This design was run with a modified .lib file in place of the original IHP SG13G2 PDK's. Gate delays, capacitances and power were changed (see the excerpt below), so these are not the results of the original IHP SG13G2. The PDK's .lef, .gds and wire RC files are unchanged.

`config.mk`:
```
export PLATFORM = ihp-sg13g2
export DESIGN_NAME = hazard_stall_ctrl
export DESIGN_NICKNAME = d
export VERILOG_FILES = /design/src/rtl/hazard_stall_ctrl.sv
export SDC_FILE = /design/constraint.sdc
export NUM_CORES = 1
export LEC_CHECK = 0
export ABC_CLOCK_PERIOD_IN_PS = 1640
export BUFFER_PORTS_ARGS = -buffer_cell sg13g2_buf_2
export CORE_ASPECT_RATIO = 1.5
export CORE_UTILIZATION = 40
export CTS_BUF_LIST = sg13g2_buf_16
export CTS_CLUSTER_SIZE = 4
export DETAILED_ROUTE_END_ITERATION = 10
export LIB_FILES = /design/modified/sg13g2_stdcell_typ_1p20V_25C.lib
export SETUP_SLACK_MARGIN = 0.05
export SYNTH_ARGS = -nofsm -noshare
export SYNTH_HDL_FRONTEND = slang
export SYNTH_SLANG_ARGS = --single-unit
```
`constraint.sdc`:
```
create_clock -name clk -period 1.64 [get_ports clk]
set_input_delay 0.328 -clock clk [delete_from_list [all_inputs] [get_ports clk]]
set_output_delay 0.328 -clock clk [all_outputs]
set_load 0.02 [all_outputs]
```
`src/rtl/hazard_stall_ctrl.sv`:
```
// Pipeline hazard controller: load-use bubbles, data-memory wait freezes with a
// watchdog release, taken-branch flushes, and a saturating stall-cycle counter.
module hazard_stall_ctrl #(
   parameter int unsigned LU_BUBBLES  = 1,
   parameter int unsigned MEM_TIMEOUT = 15,
   parameter int unsigned CNT_W       = 16
) (
   input  logic             clk,
   input  logic             rst,
   input  logic [4:0]       Rs1_ID,
   input  logic [4:0]       Rs2_ID,
   input  logic             Rs1_Used,
   input  logic             Rs2_Used,
   input  logic [4:0]       Rd_EX,
   input  logic             EX_MemRead,
   input  logic             MA_MemReq,
   input  logic             MA_MemReady,
   input  logic             Branch_Taken,
   output logic             PC_Stall,
   output logic             IF_ID_Stall,
   output logic             IF_ID_Flush,
   output logic             ID_EX_Stall,
   output logic             ID_EX_Flush,
   output logic             EX_MEM_Stall,
   output logic             MEM_WB_Flush,
   output logic             Mem_Timeout,
   output logic [CNT_W-1:0] Stall_Cycles
);

   localparam int unsigned         WAIT_W   = $clog2(MEM_TIMEOUT + 1);
   localparam logic [1:0]          LU_REM   = 2'(LU_BUBBLES - 1);
   localparam logic [WAIT_W-1:0]   WAIT_MAX = WAIT_W'(MEM_TIMEOUT);

   typedef enum logic [1:0] {RUN, LU_STALL, MEM_WAIT} state_e;

   state_e             state_q, state_d;
   logic [1:0]         bub_q, bub_d;
   logic [WAIT_W-1:0]  wait_q, wait_d;
   logic               tmo_q, tmo_d;
   logic [CNT_W-1:0]   cnt_q;

   logic lu_hit, mem_busy, tmo_hit;
   logic pc_stall, ifid_stall, ifid_flush, idex_stall, idex_flush, exmem_stall, memwb_flush;

   assign lu_hit   = EX_MemRead & (Rd_EX != 5'd0) &
                     ((Rs1_Used & (Rs1_ID == Rd_EX)) | (Rs2_Used & (Rs2_ID == Rd_EX)));
   assign mem_busy = MA_MemReq & ~MA_MemReady;
   assign tmo_hit  = (state_q == MEM_WAIT) & mem_busy & (wait_q >= WAIT_MAX);

   always_comb begin
      state_d     = state_q;
      bub_d       = bub_q;
      wait_d      = wait_q;
      tmo_d       = tmo_q;
      pc_stall    = 1'b0;
      ifid_stall  = 1'b0;
      ifid_flush  = 1'b0;
      idex_stall  = 1'b0;
      idex_flush  = 1'b0;
      exmem_stall = 1'b0;
      memwb_flush = 1'b0;

      if (mem_busy && !tmo_hit) begin
         // Full freeze; remaining load-use bubbles stay parked in bub_q.
         pc_stall    = 1'b1;
         ifid_stall  = 1'b1;
         idex_stall  = 1'b1;
         exmem_stall = 1'b1;
         memwb_flush = 1'b1;
         wait_d      = wait_q + 1'b1;
         state_d     = MEM_WAIT;
      end else if (state_q == MEM_WAIT) begin
         wait_d = '0;
         if (tmo_hit) tmo_d = 1'b1;
         if (Branch_Taken) begin
            ifid_flush = 1'b1;
            idex_flush = 1'b1;
            bub_d      = '0;
            state_d    = RUN;
         end else begin
            state_d = (bub_q != 2'd0) ? LU_STALL : RUN;
         end
      end else if (Branch_Taken) begin
         ifid_flush = 1'b1;
         idex_flush = 1'b1;
         bub_d      = '0;
         state_d    = RUN;
      end else if (state_q == LU_STALL) begin
         pc_stall   = 1'b1;
         ifid_stall = 1'b1;
         idex_flush = 1'b1;
         bub_d      = bub_q - 1'b1;
         if (bub_q <= 2'd1) state_d = RUN;
      end else if (lu_hit) begin
         pc_stall   = 1'b1;
         ifid_stall = 1'b1;
         idex_flush = 1'b1;
         if (LU_BUBBLES > 1) begin
            bub_d   = LU_REM;
            state_d = LU_STALL;
         end
      end
   end

   always_ff @(posedge clk) begin
      if (rst) begin
         state_q <= RUN;
         bub_q   <= '0;
         wait_q  <= '0;
         tmo_q   <= 1'b0;
         cnt_q   <= '0;
      end else begin
         state_q <= state_d;
         bub_q   <= bub_d;
         wait_q  <= wait_d;
         tmo_q   <= tmo_d;
         if (pc_stall && (cnt_q != '1)) cnt_q <= cnt_q + 1'b1;
      end
   end

   assign PC_Stall     = pc_stall    & ~rst;
   assign IF_ID_Stall  = ifid_stall  & ~rst;
   assign IF_ID_Flush  = ifid_flush  & ~rst;
   assign ID_EX_Stall  = idex_stall  & ~rst;
   assign ID_EX_Flush  = idex_flush  & ~rst;
   assign EX_MEM_Stall = exmem_stall & ~rst;
   assign MEM_WB_Flush = memwb_flush & ~rst;
   assign Mem_Timeout  = tmo_q       & ~rst;
   assign Stall_Cycles = cnt_q;

endmodule

```
`ihp-sg13g2_excerpts/config.mk`:
```
# Excerpt of ihp-sg13g2/config.mk
# A value set with ?= is a default, which the design's own settings replace.
export DONT_USE_CELLS += \
sg13g2_lgcp_1 \
sg13g2_sighold \
sg13g2_slgcp_1 \
sg13g2_dfrbp_2
export IO_PLACER_V ?= Metal2
export IO_PLACER_H ?= Metal3
export CORE_MARGIN ?= 17.5
export PLACE_DENSITY ?= 0.65
export MIN_ROUTING_LAYER    ?= Metal2
export MAX_ROUTING_LAYER    ?= Metal5
```
`ihp-sg13g2_excerpts/tech.lef`:
```
# Excerpt of ihp-sg13g2/lef/sg13g2_tech.lef
LAYER Metal2
  TYPE ROUTING ;
  DIRECTION VERTICAL ;
  PITCH 0.48 ;
  WIDTH 0.20 ;
END Metal2
LAYER Metal3
  TYPE ROUTING ;
  DIRECTION HORIZONTAL ;
  PITCH 0.42 ;
  WIDTH 0.20 ;
END Metal3
LAYER Metal4
  TYPE ROUTING ;
  DIRECTION VERTICAL ;
  PITCH 0.48 ;
  WIDTH 0.20 ;
END Metal4
LAYER Metal5
  TYPE ROUTING ;
  DIRECTION HORIZONTAL ;
  PITCH 0.42 ;
  WIDTH 0.20 ;
END Metal5
# Excerpt of ihp-sg13g2/lef/sg13g2_stdcell.lef
SITE CoreSite
  CLASS CORE ;
  SIZE 0.48 BY 3.78 ;
END CoreSite
```
`ihp-sg13g2_excerpts/setRC.tcl`:
```
# Excerpt of ihp-sg13g2/setRC.tcl
# Resistance in kohm and capacitance in pF, per um of wire. Final timing uses extracted values instead.
set_layer_rc -layer Metal2 -resistance 2.53519E-03 -capacitance 1.69121E-04
set_layer_rc -layer Metal3 -resistance 1.54329E-03 -capacitance 1.82832E-04
set_layer_rc -layer Metal4 -resistance 6.31424E-04 -capacitance 1.66454E-04
set_layer_rc -layer Metal5 -resistance 6.84051E-04 -capacitance 8.57431E-05
set_wire_rc -signal -resistance 2.07259E-03 -capacitance 1.73072E-04
set_wire_rc -clock -resistance 2.48603E-03 -capacitance 1.44812E-04
```
`ihp-sg13g2_excerpts/modified/cells.lib`:
```
/* modified .lib: these are not the original PDK's values */
/* Excerpt of the modified library that the flow read. Cells: for some kinds of gate, the type with
   the most total area after synthesis. Some cells of the worst setup path after layout are
   included. Delay tables are given for some arcs of that path, cut to the rows and columns near its
   slews and loads. Where several tables fit an arc's edges, the slowest sets its delay; tables that
   set no delay on this path are left out. Further tables are examples, with their first few index
   points only. Everything else is left out. */
/* /design/modified/sg13g2_stdcell_typ_1p20V_25C.lib (modified) */
library (sg13g2_stdcell_typ_1p20V_25C) {
  delay_model : table_lookup;
  capacitive_load_unit (1,pf);
  leakage_power_unit : "1pW";
  time_unit : "1ns";
  voltage_unit : "1V";
  nom_voltage : 1.2;
  power_lut_template (POWER_7x7ds1) {
    variable_1 : input_transition_time;
    variable_2 : total_output_net_capacitance;
  }
  lu_table_template (TIMING_DELAY_7x7ds1) {
    variable_1 : input_net_transition;
    variable_2 : total_output_net_capacitance;
  }
  power_lut_template (passive_POWER_7x1ds1) {
    variable_1 : input_transition_time;
  }
  cell (sg13g2_a21oi_1) {
    area : 9.072;
    cell_leakage_power : 87.0025;
    pin (Y) {
      direction : "output";
      function : "!((A1*A2)+B1)";
    }
    pin (A1) {
      direction : "input";
      capacitance : 0.00328517;
    }
    pin (A2) {
      direction : "input";
      capacitance : 0.00332394;
    }
    pin (B1) {
      direction : "input";
      capacitance : 0.00313734;
    }
  }
  cell (sg13g2_a22oi_1) {
    area : 10.8486;
    pin (Y) {
      direction : "output";
      function : "!((A1*A2)+(B1*B2))";
      timing () {
        related_pin : "B2";
        timing_sense : negative_unate;
        timing_type : combinational;
        when : "(A1 * !A2)";
        cell_fall (TIMING_DELAY_7x7ds1) {
          index_1 ("0.0186, 0.0966, 0.174");
          index_2 ("0.001, 0.0234");
          values ( \
            "0.0280282, 0.104091", \
            "0.0484787, 0.138039", \
            "0.0600848, 0.167287" \
          );
        }
      }
    }
    pin (A1) {
      direction : "input";
      capacitance : 0.00338293;
    }
    pin (A2) {
      direction : "input";
      capacitance : 0.0033743;
    }
    pin (B1) {
      direction : "input";
      capacitance : 0.00331128;
    }
    pin (B2) {
      direction : "input";
      capacitance : 0.00328678;
    }
  }
  cell (sg13g2_and2_1) {
    area : 9.072;
    cell_leakage_power : 110.088;
    pin (X) {
      direction : "output";
      function : "(A*B)";
      timing () {
        related_pin : "A";
        timing_sense : positive_unate;
        timing_type : combinational;
        cell_rise (TIMING_DELAY_7x7ds1) {
          index_1 ("0.0186, 0.0966");
          index_2 ("0.001, 0.0234");
          values ( \
            "0.0735902, 0.149941", \
            "0.109321, 0.186752" \
          );
        }
      }
    }
    pin (A) {
      direction : "input";
      capacitance : 0.00274596;
    }
    pin (B) {
      direction : "input";
      capacitance : 0.00273901;
    }
  }
  cell (sg13g2_buf_1) {
    area : 7.2576;
    cell_leakage_power : 110.317;
    pin (X) {
      direction : "output";
      function : "A";
    }
    pin (A) {
      direction : "input";
      capacitance : 0.00328192;
    }
  }
  cell (sg13g2_buf_2) {
    area : 9.072;
    pin (X) {
      direction : "output";
      function : "A";
      timing () {
        related_pin : "A";
        timing_sense : positive_unate;
        timing_type : combinational;
        cell_fall (TIMING_DELAY_7x7ds1) {
          index_1 ("0.0186, 0.0966, 0.174");
          index_2 ("0.001, 0.0468");
          values ( \
            "0.0451753, 0.0907003", \
            "0.0720232, 0.11851", \
            "0.0896747, 0.137571" \
          );
        }
      }
    }
    pin (A) {
      direction : "input";
      capacitance : 0.00379793;
    }
  }
  cell (sg13g2_dfrbpq_1) {
    area : 48.9888;
    cell_leakage_power : 530.937;
    pin (Q) {
      direction : "output";
      function : "IQ";
      timing () {
        related_pin : "CLK";
        timing_sense : non_unate;
        timing_type : rising_edge;
        cell_rise (TIMING_DELAY_7x7ds1) {
          index_1 ("0.0186, 0.0966, 0.174");
          index_2 ("0.001, 0.0234");
          values ( \
            "0.14537, 0.206047", \
            "0.180311, 0.241523", \
            "0.204183, 0.265283" \
          );
        }
      }
    }
    pin (CLK) {
      direction : "input";
      capacitance : 0.00307434;
      internal_power () {
        rise_power (passive_POWER_7x1ds1) {
          index_1 ("0.0186, 0.0966");
          values ( \
            "0.00718042, 0.00692933" \
          );
        }
      }
    }
    pin (D) {
      direction : "input";
      capacitance : 0.00157578;
    }
    pin (RESET_B) {
      direction : "input";
      capacitance : 0.00564619;
    }
    ff (IQ,IQN) {
      clear : "RESET_B'";
      clocked_on : "CLK";
      next_state : "D";
    }
  }
  cell (sg13g2_inv_1) {
    area : 5.4432;
    cell_leakage_power : 37.1719;
    pin (Y) {
      direction : "output";
      function : "!(A)";
      timing () {
        related_pin : "A";
        timing_sense : negative_unate;
        timing_type : combinational;
        cell_rise (TIMING_DELAY_7x7ds1) {
          index_1 ("0.0186, 0.0966");
          index_2 ("0.001, 0.0234, 0.039");
          values ( \
            "0.0201534, 0.083199, 0.125574", \
            "0.0390367, 0.124831, 0.168895" \
          );
        }
      }
    }
    pin (A) {
      direction : "input";
      capacitance : 0.00338359;
    }
  }
  cell (sg13g2_mux2_1) {
    area : 18.144;
    cell_leakage_power : 273.436;
    pin (X) {
      direction : "output";
      function : "(!S*A0)+(S*A1)";
      timing () {
        related_pin : "A0";
        timing_sense : positive_unate;
        timing_type : combinational;
        cell_rise (TIMING_DELAY_7x7ds1) {
          index_1 ("0.0186, 0.0966");
          index_2 ("0.001, 0.0234");
          values ( \
            "0.0902045, 0.170837", \
            "0.130753, 0.211765" \
          );
        }
      }
      internal_power () {
        related_pin : "S";
        rise_power (POWER_7x7ds1) {
          index_1 ("0.0186, 0.0966, 0.174");
          index_2 ("0.001, 0.0234, 0.039");
          values ( \
            "0.00499222, 0.00520155, 0.00521668", \
            "0.00494199, 0.0051407, 0.00517282", \
            "0.00492483, 0.0050846, 0.00511848" \
          );
        }
      }
    }
    pin (A0) {
      direction : "input";
      capacitance : 0.00269713;
    }
    pin (A1) {
      direction : "input";
      capacitance : 0.00279807;
    }
    pin (S) {
      direction : "input";
      capacitance : 0.0048988;
    }
  }
  cell (sg13g2_nand4_1) {
    area : 10.8864;
    cell_leakage_power : 106.223;
    pin (Y) {
      direction : "output";
      function : "!(A*B*C*D)";
      timing () {
        related_pin : "A";
        timing_sense : negative_unate;
        timing_type : combinational;
        cell_rise (TIMING_DELAY_7x7ds1) {
          index_1 ("0.0186, 0.0966, 0.174");
          index_2 ("0.001, 0.0234, 0.039");
          values ( \
            "0.021531, 0.0716944, 0.105851", \
            "0.041495, 0.105858, 0.141047", \
            "0.0514066, 0.133102, 0.172215" \
          );
        }
      }
    }
    pin (A) {
      direction : "input";
      capacitance : 0.00430655;
    }
    pin (B) {
      direction : "input";
      capacitance : 0.00451551;
    }
    pin (C) {
      direction : "input";
      capacitance : 0.00454361;
    }
    pin (D) {
      direction : "input";
      capacitance : 0.00449901;
    }
  }
  cell (sg13g2_nor2_1) {
    area : 7.2576;
    cell_leakage_power : 81.265;
    pin (Y) {
      direction : "output";
      function : "!(A+B)";
      internal_power () {
        related_pin : "B";
        rise_power (POWER_7x7ds1) {
          index_1 ("0.0186, 0.0966");
          index_2 ("0.001, 0.0234, 0.039");
          values ( \
            "0.00133116, 0.00158014, 0.00158163", \
            "0.00128145, 0.00142919, 0.00145036" \
          );
        }
      }
    }
    pin (A) {
      direction : "input";
      capacitance : 0.00367922;
    }
    pin (B) {
      direction : "input";
      capacitance : 0.00353206;
    }
  }
  cell (sg13g2_nor2b_2) {
    area : 12.7008;
    pin (Y) {
      direction : "output";
      function : "!(A+!B_N)";
      timing () {
        related_pin : "B_N";
        timing_sense : positive_unate;
        timing_type : combinational;
        cell_rise (TIMING_DELAY_7x7ds1) {
          index_1 ("0.0186, 0.0966, 0.174, 0.3294");
          index_2 ("0.001, 0.0468, 0.078");
          values ( \
            "0.0879842, 0.23966, 0.340234", \
            "0.130574, 0.282382, 0.383275", \
            "0.15885, 0.311546, 0.4124", \
            "0.200364, 0.354851, 0.455747" \
          );
        }
      }
    }
    pin (A) {
      direction : "input";
      capacitance : 0.0068627;
    }
    pin (B_N) {
      direction : "input";
      capacitance : 0.00324337;
    }
  }
  cell (sg13g2_o21ai_1) {
    area : 9.072;
    cell_leakage_power : 101.312;
    pin (Y) {
      direction : "output";
      function : "!((A1+A2)*B1)";
      timing () {
        related_pin : "A2";
        timing_sense : negative_unate;
        timing_type : combinational;
        cell_rise (TIMING_DELAY_7x7ds1) {
          index_1 ("0.0186, 0.0966");
          index_2 ("0.001, 0.0234");
          values ( \
            "0.0426932, 0.157946", \
            "0.0641651, 0.183954" \
          );
        }
      }
    }
    pin (A1) {
      direction : "input";
      capacitance : 0.00458531;
    }
    pin (A2) {
      direction : "input";
      capacitance : 0.00454322;
    }
    pin (B1) {
      direction : "input";
      capacitance : 0.0043651;
    }
  }
  cell (sg13g2_or4_1) {
    area : 14.5152;
    cell_leakage_power : 79.4298;
    pin (X) {
      direction : "output";
      function : "(A+B+C+D)";
      timing () {
        related_pin : "A";
        timing_sense : positive_unate;
        timing_type : combinational;
        cell_rise (TIMING_DELAY_7x7ds1) {
          index_1 ("0.0186, 0.0966, 0.174");
          index_2 ("0.001, 0.0234, 0.039");
          values ( \
            "0.0520135, 0.105637, 0.13966", \
            "0.0851851, 0.138691, 0.172725", \
            "0.108107, 0.162564, 0.196474" \
          );
        }
      }
    }
    pin (A) {
      direction : "input";
      capacitance : 0.00333833;
    }
    pin (B) {
      direction : "input";
      capacitance : 0.00322132;
    }
    pin (C) {
      direction : "input";
      capacitance : 0.00317906;
    }
    pin (D) {
      direction : "input";
      capacitance : 0.00307315;
    }
  }
  cell (sg13g2_tiehi) {
    area : 7.2576;
    cell_leakage_power : 50.5175;
    pin (L_HI) {
      direction : "output";
      function : "1";
    }
  }
  cell (sg13g2_xor2_1) {
    area : 14.5152;
    cell_leakage_power : 136.765;
    pin (X) {
      direction : "output";
      function : "(A^B)";
      timing () {
        related_pin : "A";
        timing_sense : positive_unate;
        timing_type : combinational;
        when : "!B";
        cell_fall (TIMING_DELAY_7x7ds1) {
          index_1 ("0.0186, 0.0966");
          index_2 ("0.001, 0.0234");
          values ( \
            "0.0578536, 0.0984654", \
            "0.0769441, 0.118225" \
          );
        }
      }
    }
    pin (A) {
      direction : "input";
      capacitance : 0.00804338;
    }
    pin (B) {
      direction : "input";
      capacitance : 0.00718985;
    }
  }
}
```
(results with the modified .lib)
The excerpt's cells in the synthesized netlist
{ "synth_cell_usage": {"columns": ["cell", "n", "total_area_um2"], "rows": [
  ["dfrbpq_1", 25, 1224.7],
  ["nor2_1", 25, 181.4],
  ["mux2_1", 9, 163.3],
  ["a21oi_1", 16, 145.2],
  ["xor2_1", 8, 116.1],
  ["o21ai_1", 10, 90.7],
  ["nand4_1", 8, 87.1],
  ["inv_1", 12, 65.3],
  ["and2_1", 7, 63.5],
  ["buf_1", 6, 43.5],
  ["or4_1", 1, 14.5],
  ["nor2b_2", 1, 12.7],
  ["a22oi_1", 1, 10.8],
  ["tiehi", 1, 7.3],
  ["other types (16)", 61, 647.7],
  ["total", 191, 2874.0]
]} }

Worst setup path after layout, arc by arc
With extracted wires. A load is pins plus wire; the timer also models wire resistance, so a delay can differ from the table's value at that load.
{ "layout_path_start": {"kind": "in2out", "input_arrival_ns": 0.3280} }
{ "layout_arcs": {"columns": ["cell", "pins", "edges", "wire_delay_in_ns", "in_slew_ns", "fanout", "load_pF", "arc_delay_ns", "t_out_ns"], "rows": [
  ["buf_2", "A -> X", "fall -> fall", 0.0001, 0.0001, 3, 0.0215, 0.0590, 0.3870],
  ["xor2_1", "A -> X", "fall -> fall", 0.0001, 0.0326, 1, 0.0082, 0.0744, 0.4616],
  ["nor4_2", "A -> Y", "fall -> rise", 0.0001, 0.0441, 1, 0.0070, 0.1739, 0.6356],
  ["a22oi_1", "B2 -> Y", "rise -> fall", 0.0001, 0.1340, 3, 0.0134, 0.1082, 0.7439],
  ["o21ai_1", "A2 -> Y", "fall -> rise", 0.0002, 0.0928, 3, 0.0134, 0.1291, 0.8732],
  ["nor2b_2", "B_N -> Y", "rise -> rise", 0.0001, 0.1210, 2, 0.0139, 0.1822, 1.0555],
  ["buf_2", "A -> X", "rise -> rise", 0.0002, 0.0862, 1, 0.0222, 0.0897, 1.1454]
]} }
{ "layout_capture": {"t_arrival_ns": 1.1457, "required_time_ns": 1.3120, "setup_slack_ns": 0.1663} }

(results with the modified .lib)
==> results.py <==
metrics = {
    "worst_setup_path": {
        "r2r-start": "Stall_Cycles[9]",
        "slowest_delay_ns": 0.18,
        "r2r-end": "Stall_Cycles[4]",
        "cp-end-kind": "output port",
        "critPathMostFrequentCell": "buf_2",
        "cp_cell_sequence": "buf_2 -> xor2_1 -> nor4_2 -> a22oi_1 -> o21ai_1 -> nor2b_2 -> buf_2",
        "arrival_ns": 1.15,
        "slowest_stage": "nor2b_2",
        "reg2reg_setup_slack_ns": 0.30,
        "startpoint_type": "primary input",
        "worstPathMaxFanout": 3,
        "worstPathRequired_ns": 1.31,
        "path_class": "in -> out",
        "reg2reg_depth": 6,
    },
    "yosys": {
        "synth_seq_cells": 25,
        "yosys_warnings": 1,
        "ys_seq_area_share_pct": 42.61,
        "synth_area_leaders": "dfrbpq_1, nor2_1, mux2_1, a21oi_1, nor2b_1",
        "synth_top_cell_by_area": "dfrbpq_1",
        "syn_area_um2": 2874,
        "synth_top_area_share_pct": 42.61,
        "postSynthAreaPerCell_um2": 15.05,
        "synth_ff_type": "dfrbpq_1",
        "yosysUniqueCellTypes": 30,
        "ys_top_cells_by_count": "dfrbpq_1, nor2_1, a21oi_1, nor2b_1, inv_1",
        "synth_cells": 191,
    },
    "routing": {
        "routed_wl_um": 5370,
        "wire_per_inst_um": 19.67,
        "ant_nets": 0,
        "viasPerCell": 5.242,
        "drt-initial-drc-count": 87,
        "drt_first_pass_iters": 4,
        "drcViolationCount": 0,
        "vias": 1431,
    },
    "die": {
        "start_util_pct": 41.03,
        "pin_count": 47,
        "taps": 0,
        "coreArea_um2": 7005,
        "row_count": 27,
        "die-width_um": 104.2,
        "die-height_um": 138.8,
        "dieArea_um2": 14470,
    },
    "sta": {
        "hold_violations": 0,
        "fin_skew_ns": 0.001390,
        "worstMarginPinSlew_ns": 0.2239,
        "drv_fanout": 0,
        "relSlewSlack_pct": 91.07,
        "fin_crit_ns": 1.474,
        "fmax_ghz": 0.6786,
        "post-route-period-util_pct": 89.86,
        "drv_slew": 0,
        "finalSetupViolations": 0,
        "tns_ns": 0,
        "rsz0062_at_grt": "false",
    },
    "cts": {
        "cts_max_level": 2,
        "cts_sinks": 25,
        "cts_root_buf": "buf_16",
        "cts.clk_slew.worst_paths_ns": 0.02,
        "clk_latency_ns": 0.11,
        "cts_buffer_depth": 2,
        "cts_tree": "built",
        "numCtsBuffers": 5,
    },
    "final_layout": {
        "num_antenna_cells": 0,
        "area_delta_synth_final_pct": 29.73,
        "drive_above_1_share_pct": 20.88,
        "fin_area_um2": 3729,
        "nNetsFinal": 295,
    },
    "worst_hold_path": {
        "worstHoldEndpoint": "tmo_q",
        "hp-class": "reg -> reg",
        "holdPathStages": 2,
        "hold_start": "tmo_q",
    },
    "global_routing": {
        "grt_pass1_wl_um": 8805,
        "grt_antenna_before_repair": 0,
        "grt_max_degree": 9,
        "gr-total-overflow": 0,
        "track_usage_pct": 5.479,
        "grt_pass1_vias": 1464,
    },
    "status": {
        "outcome": "completed",
    },
    "power_and_ir_drop": {
        "p_leak_nw": 198.4,
        "ir_drop_mv": 6.248,
        "powerDensity_nw_per_um2": 333.1,
    },
    "placement": {
        "placed_area_um2": 3471,
        "gp_congestion": 0.5522,
        "port_buffers": 46,
        "dp_hpwl_um": 4475,
    },
    "job": {
        "maxCapViolCount": 0,
    },
}
## report_power, final
group / switching [mW] / internal (mW)
sequential: 0.00715 / 0.543
clock: 0.223 / 0.361
combinational: 0.0693 / 0.0378
## repair_timing
action	CTS	global route
endpoints found under the setup margin	0	2
hold endpoints to repair	0	0
setup buffers	0	2
hold buffers	0	0
gates resized for setup	0	0
## registers in the layout (all words and copies together) (netlist names)
register      flops
Stall_Cycles     16
bub_q             2
state_q           2
tmo_q             1
wait_q            4
## how the worst max path moves through the flow
stage                        to  startpoint  cells after the start  slack [ns]
floorplan              PC_Stall   Rs2_ID[3]                      8        0.06
global placement    IF_ID_Stall    Rd_EX[2]                      7        0.17
detailed placement  IF_ID_Stall    Rd_EX[2]                      7        0.14
CTS                 IF_ID_Stall    Rd_EX[2]                      7        0.14
global route           PC_Stall    Rd_EX[2]                      7        0.07
finish              IF_ID_Stall    Rd_EX[2]                      7        0.17
## worst max-delay path, delay by kind of cell
family                    cells  cell delay, ns
and+or+nand+nor               2            0.35
AOI/OAI and AO/OA             2            0.24
buffers and inverters         2            0.15
xor gates and xnor gates      1            0.07
## cells in the final DEF (no fill, tap or decap)
cell      instances
a21o_1            5
a21oi_1          16
a221oi_1          2
a22oi_1           1
and2_1            7
and3_1            2
and4_1            1
buf_1            11
buf_16            5
buf_2            47
dfrbpq_1         25
inv_1            15
mux2_1            9
nand2_1           6
nand2b_1          4
nand3_1           8
nand3b_1          2
nand4_1           8
nor2_1           25
nor2_2            1
nor2b_1          15
nor2b_2           2
nor3_1            5
nor4_1            2
nor4_2            2
o21ai_1          10
or3_1             1
or4_1             1
tiehi            25
xnor2_1           2
xor2_1            8
## per-layer routing
metal   vias to the layer above  global-route usage [%]  wire (um)
Metal1                      815                       -          -
Metal2                      585                   15.12       3153
Metal3                       31                   7.702       2097
Metal4                        0                       0        119
Metal5                        -                       0          0
## layout make-up
cell class | instances | area, um^2
Clock inverter | 3 | 16.33
Timing Repair Buffer | 58 | 506.2
Multi-Input combinational cell | 145 | 1508
Fill cell | 403 | 3277
Tie cell | 25 | 181.4
Inverter | 12 | 65.32
Clock buffer | 5 | 226.8
Sequential cell | 25 | 1225
## cells by family after synthesis
logic type             Yosys count  synth area share, %
flip-flops                      25                42.61
AO/OA/AOI/OAI                   34                11.80
AND/OR/NAND/NOR                 92                29.80
XOR/XNOR                        10                5.051
other                            1               0.2525
buffers and inverters           20                4.798
multiplexers                     9                5.682
## per-stage QoR
stage | util, % | setup slack [ns] | hold WS (ns) | cells | total power, mW
after global routing | 53.22 | 0.06693 | 0.2832 | 273 | 1.290
after detailed placement | 49.55 | 0.1384 | 0.2610 | 263 | 0.6601
after floorplan | - | 0.05680 | 0.2456 | 215 | 0.6177
final | 53.22 | 0.1663 | 0.2631 | 273 | 1.242
after global placement | 49.55 | 0.1720 | 0.2591 | 263 | 0.6587
after CTS | 53.02 | 0.1379 | 0.2660 | 271 | 1.254
No activity file was read; power rests on OpenSTA's default activity.
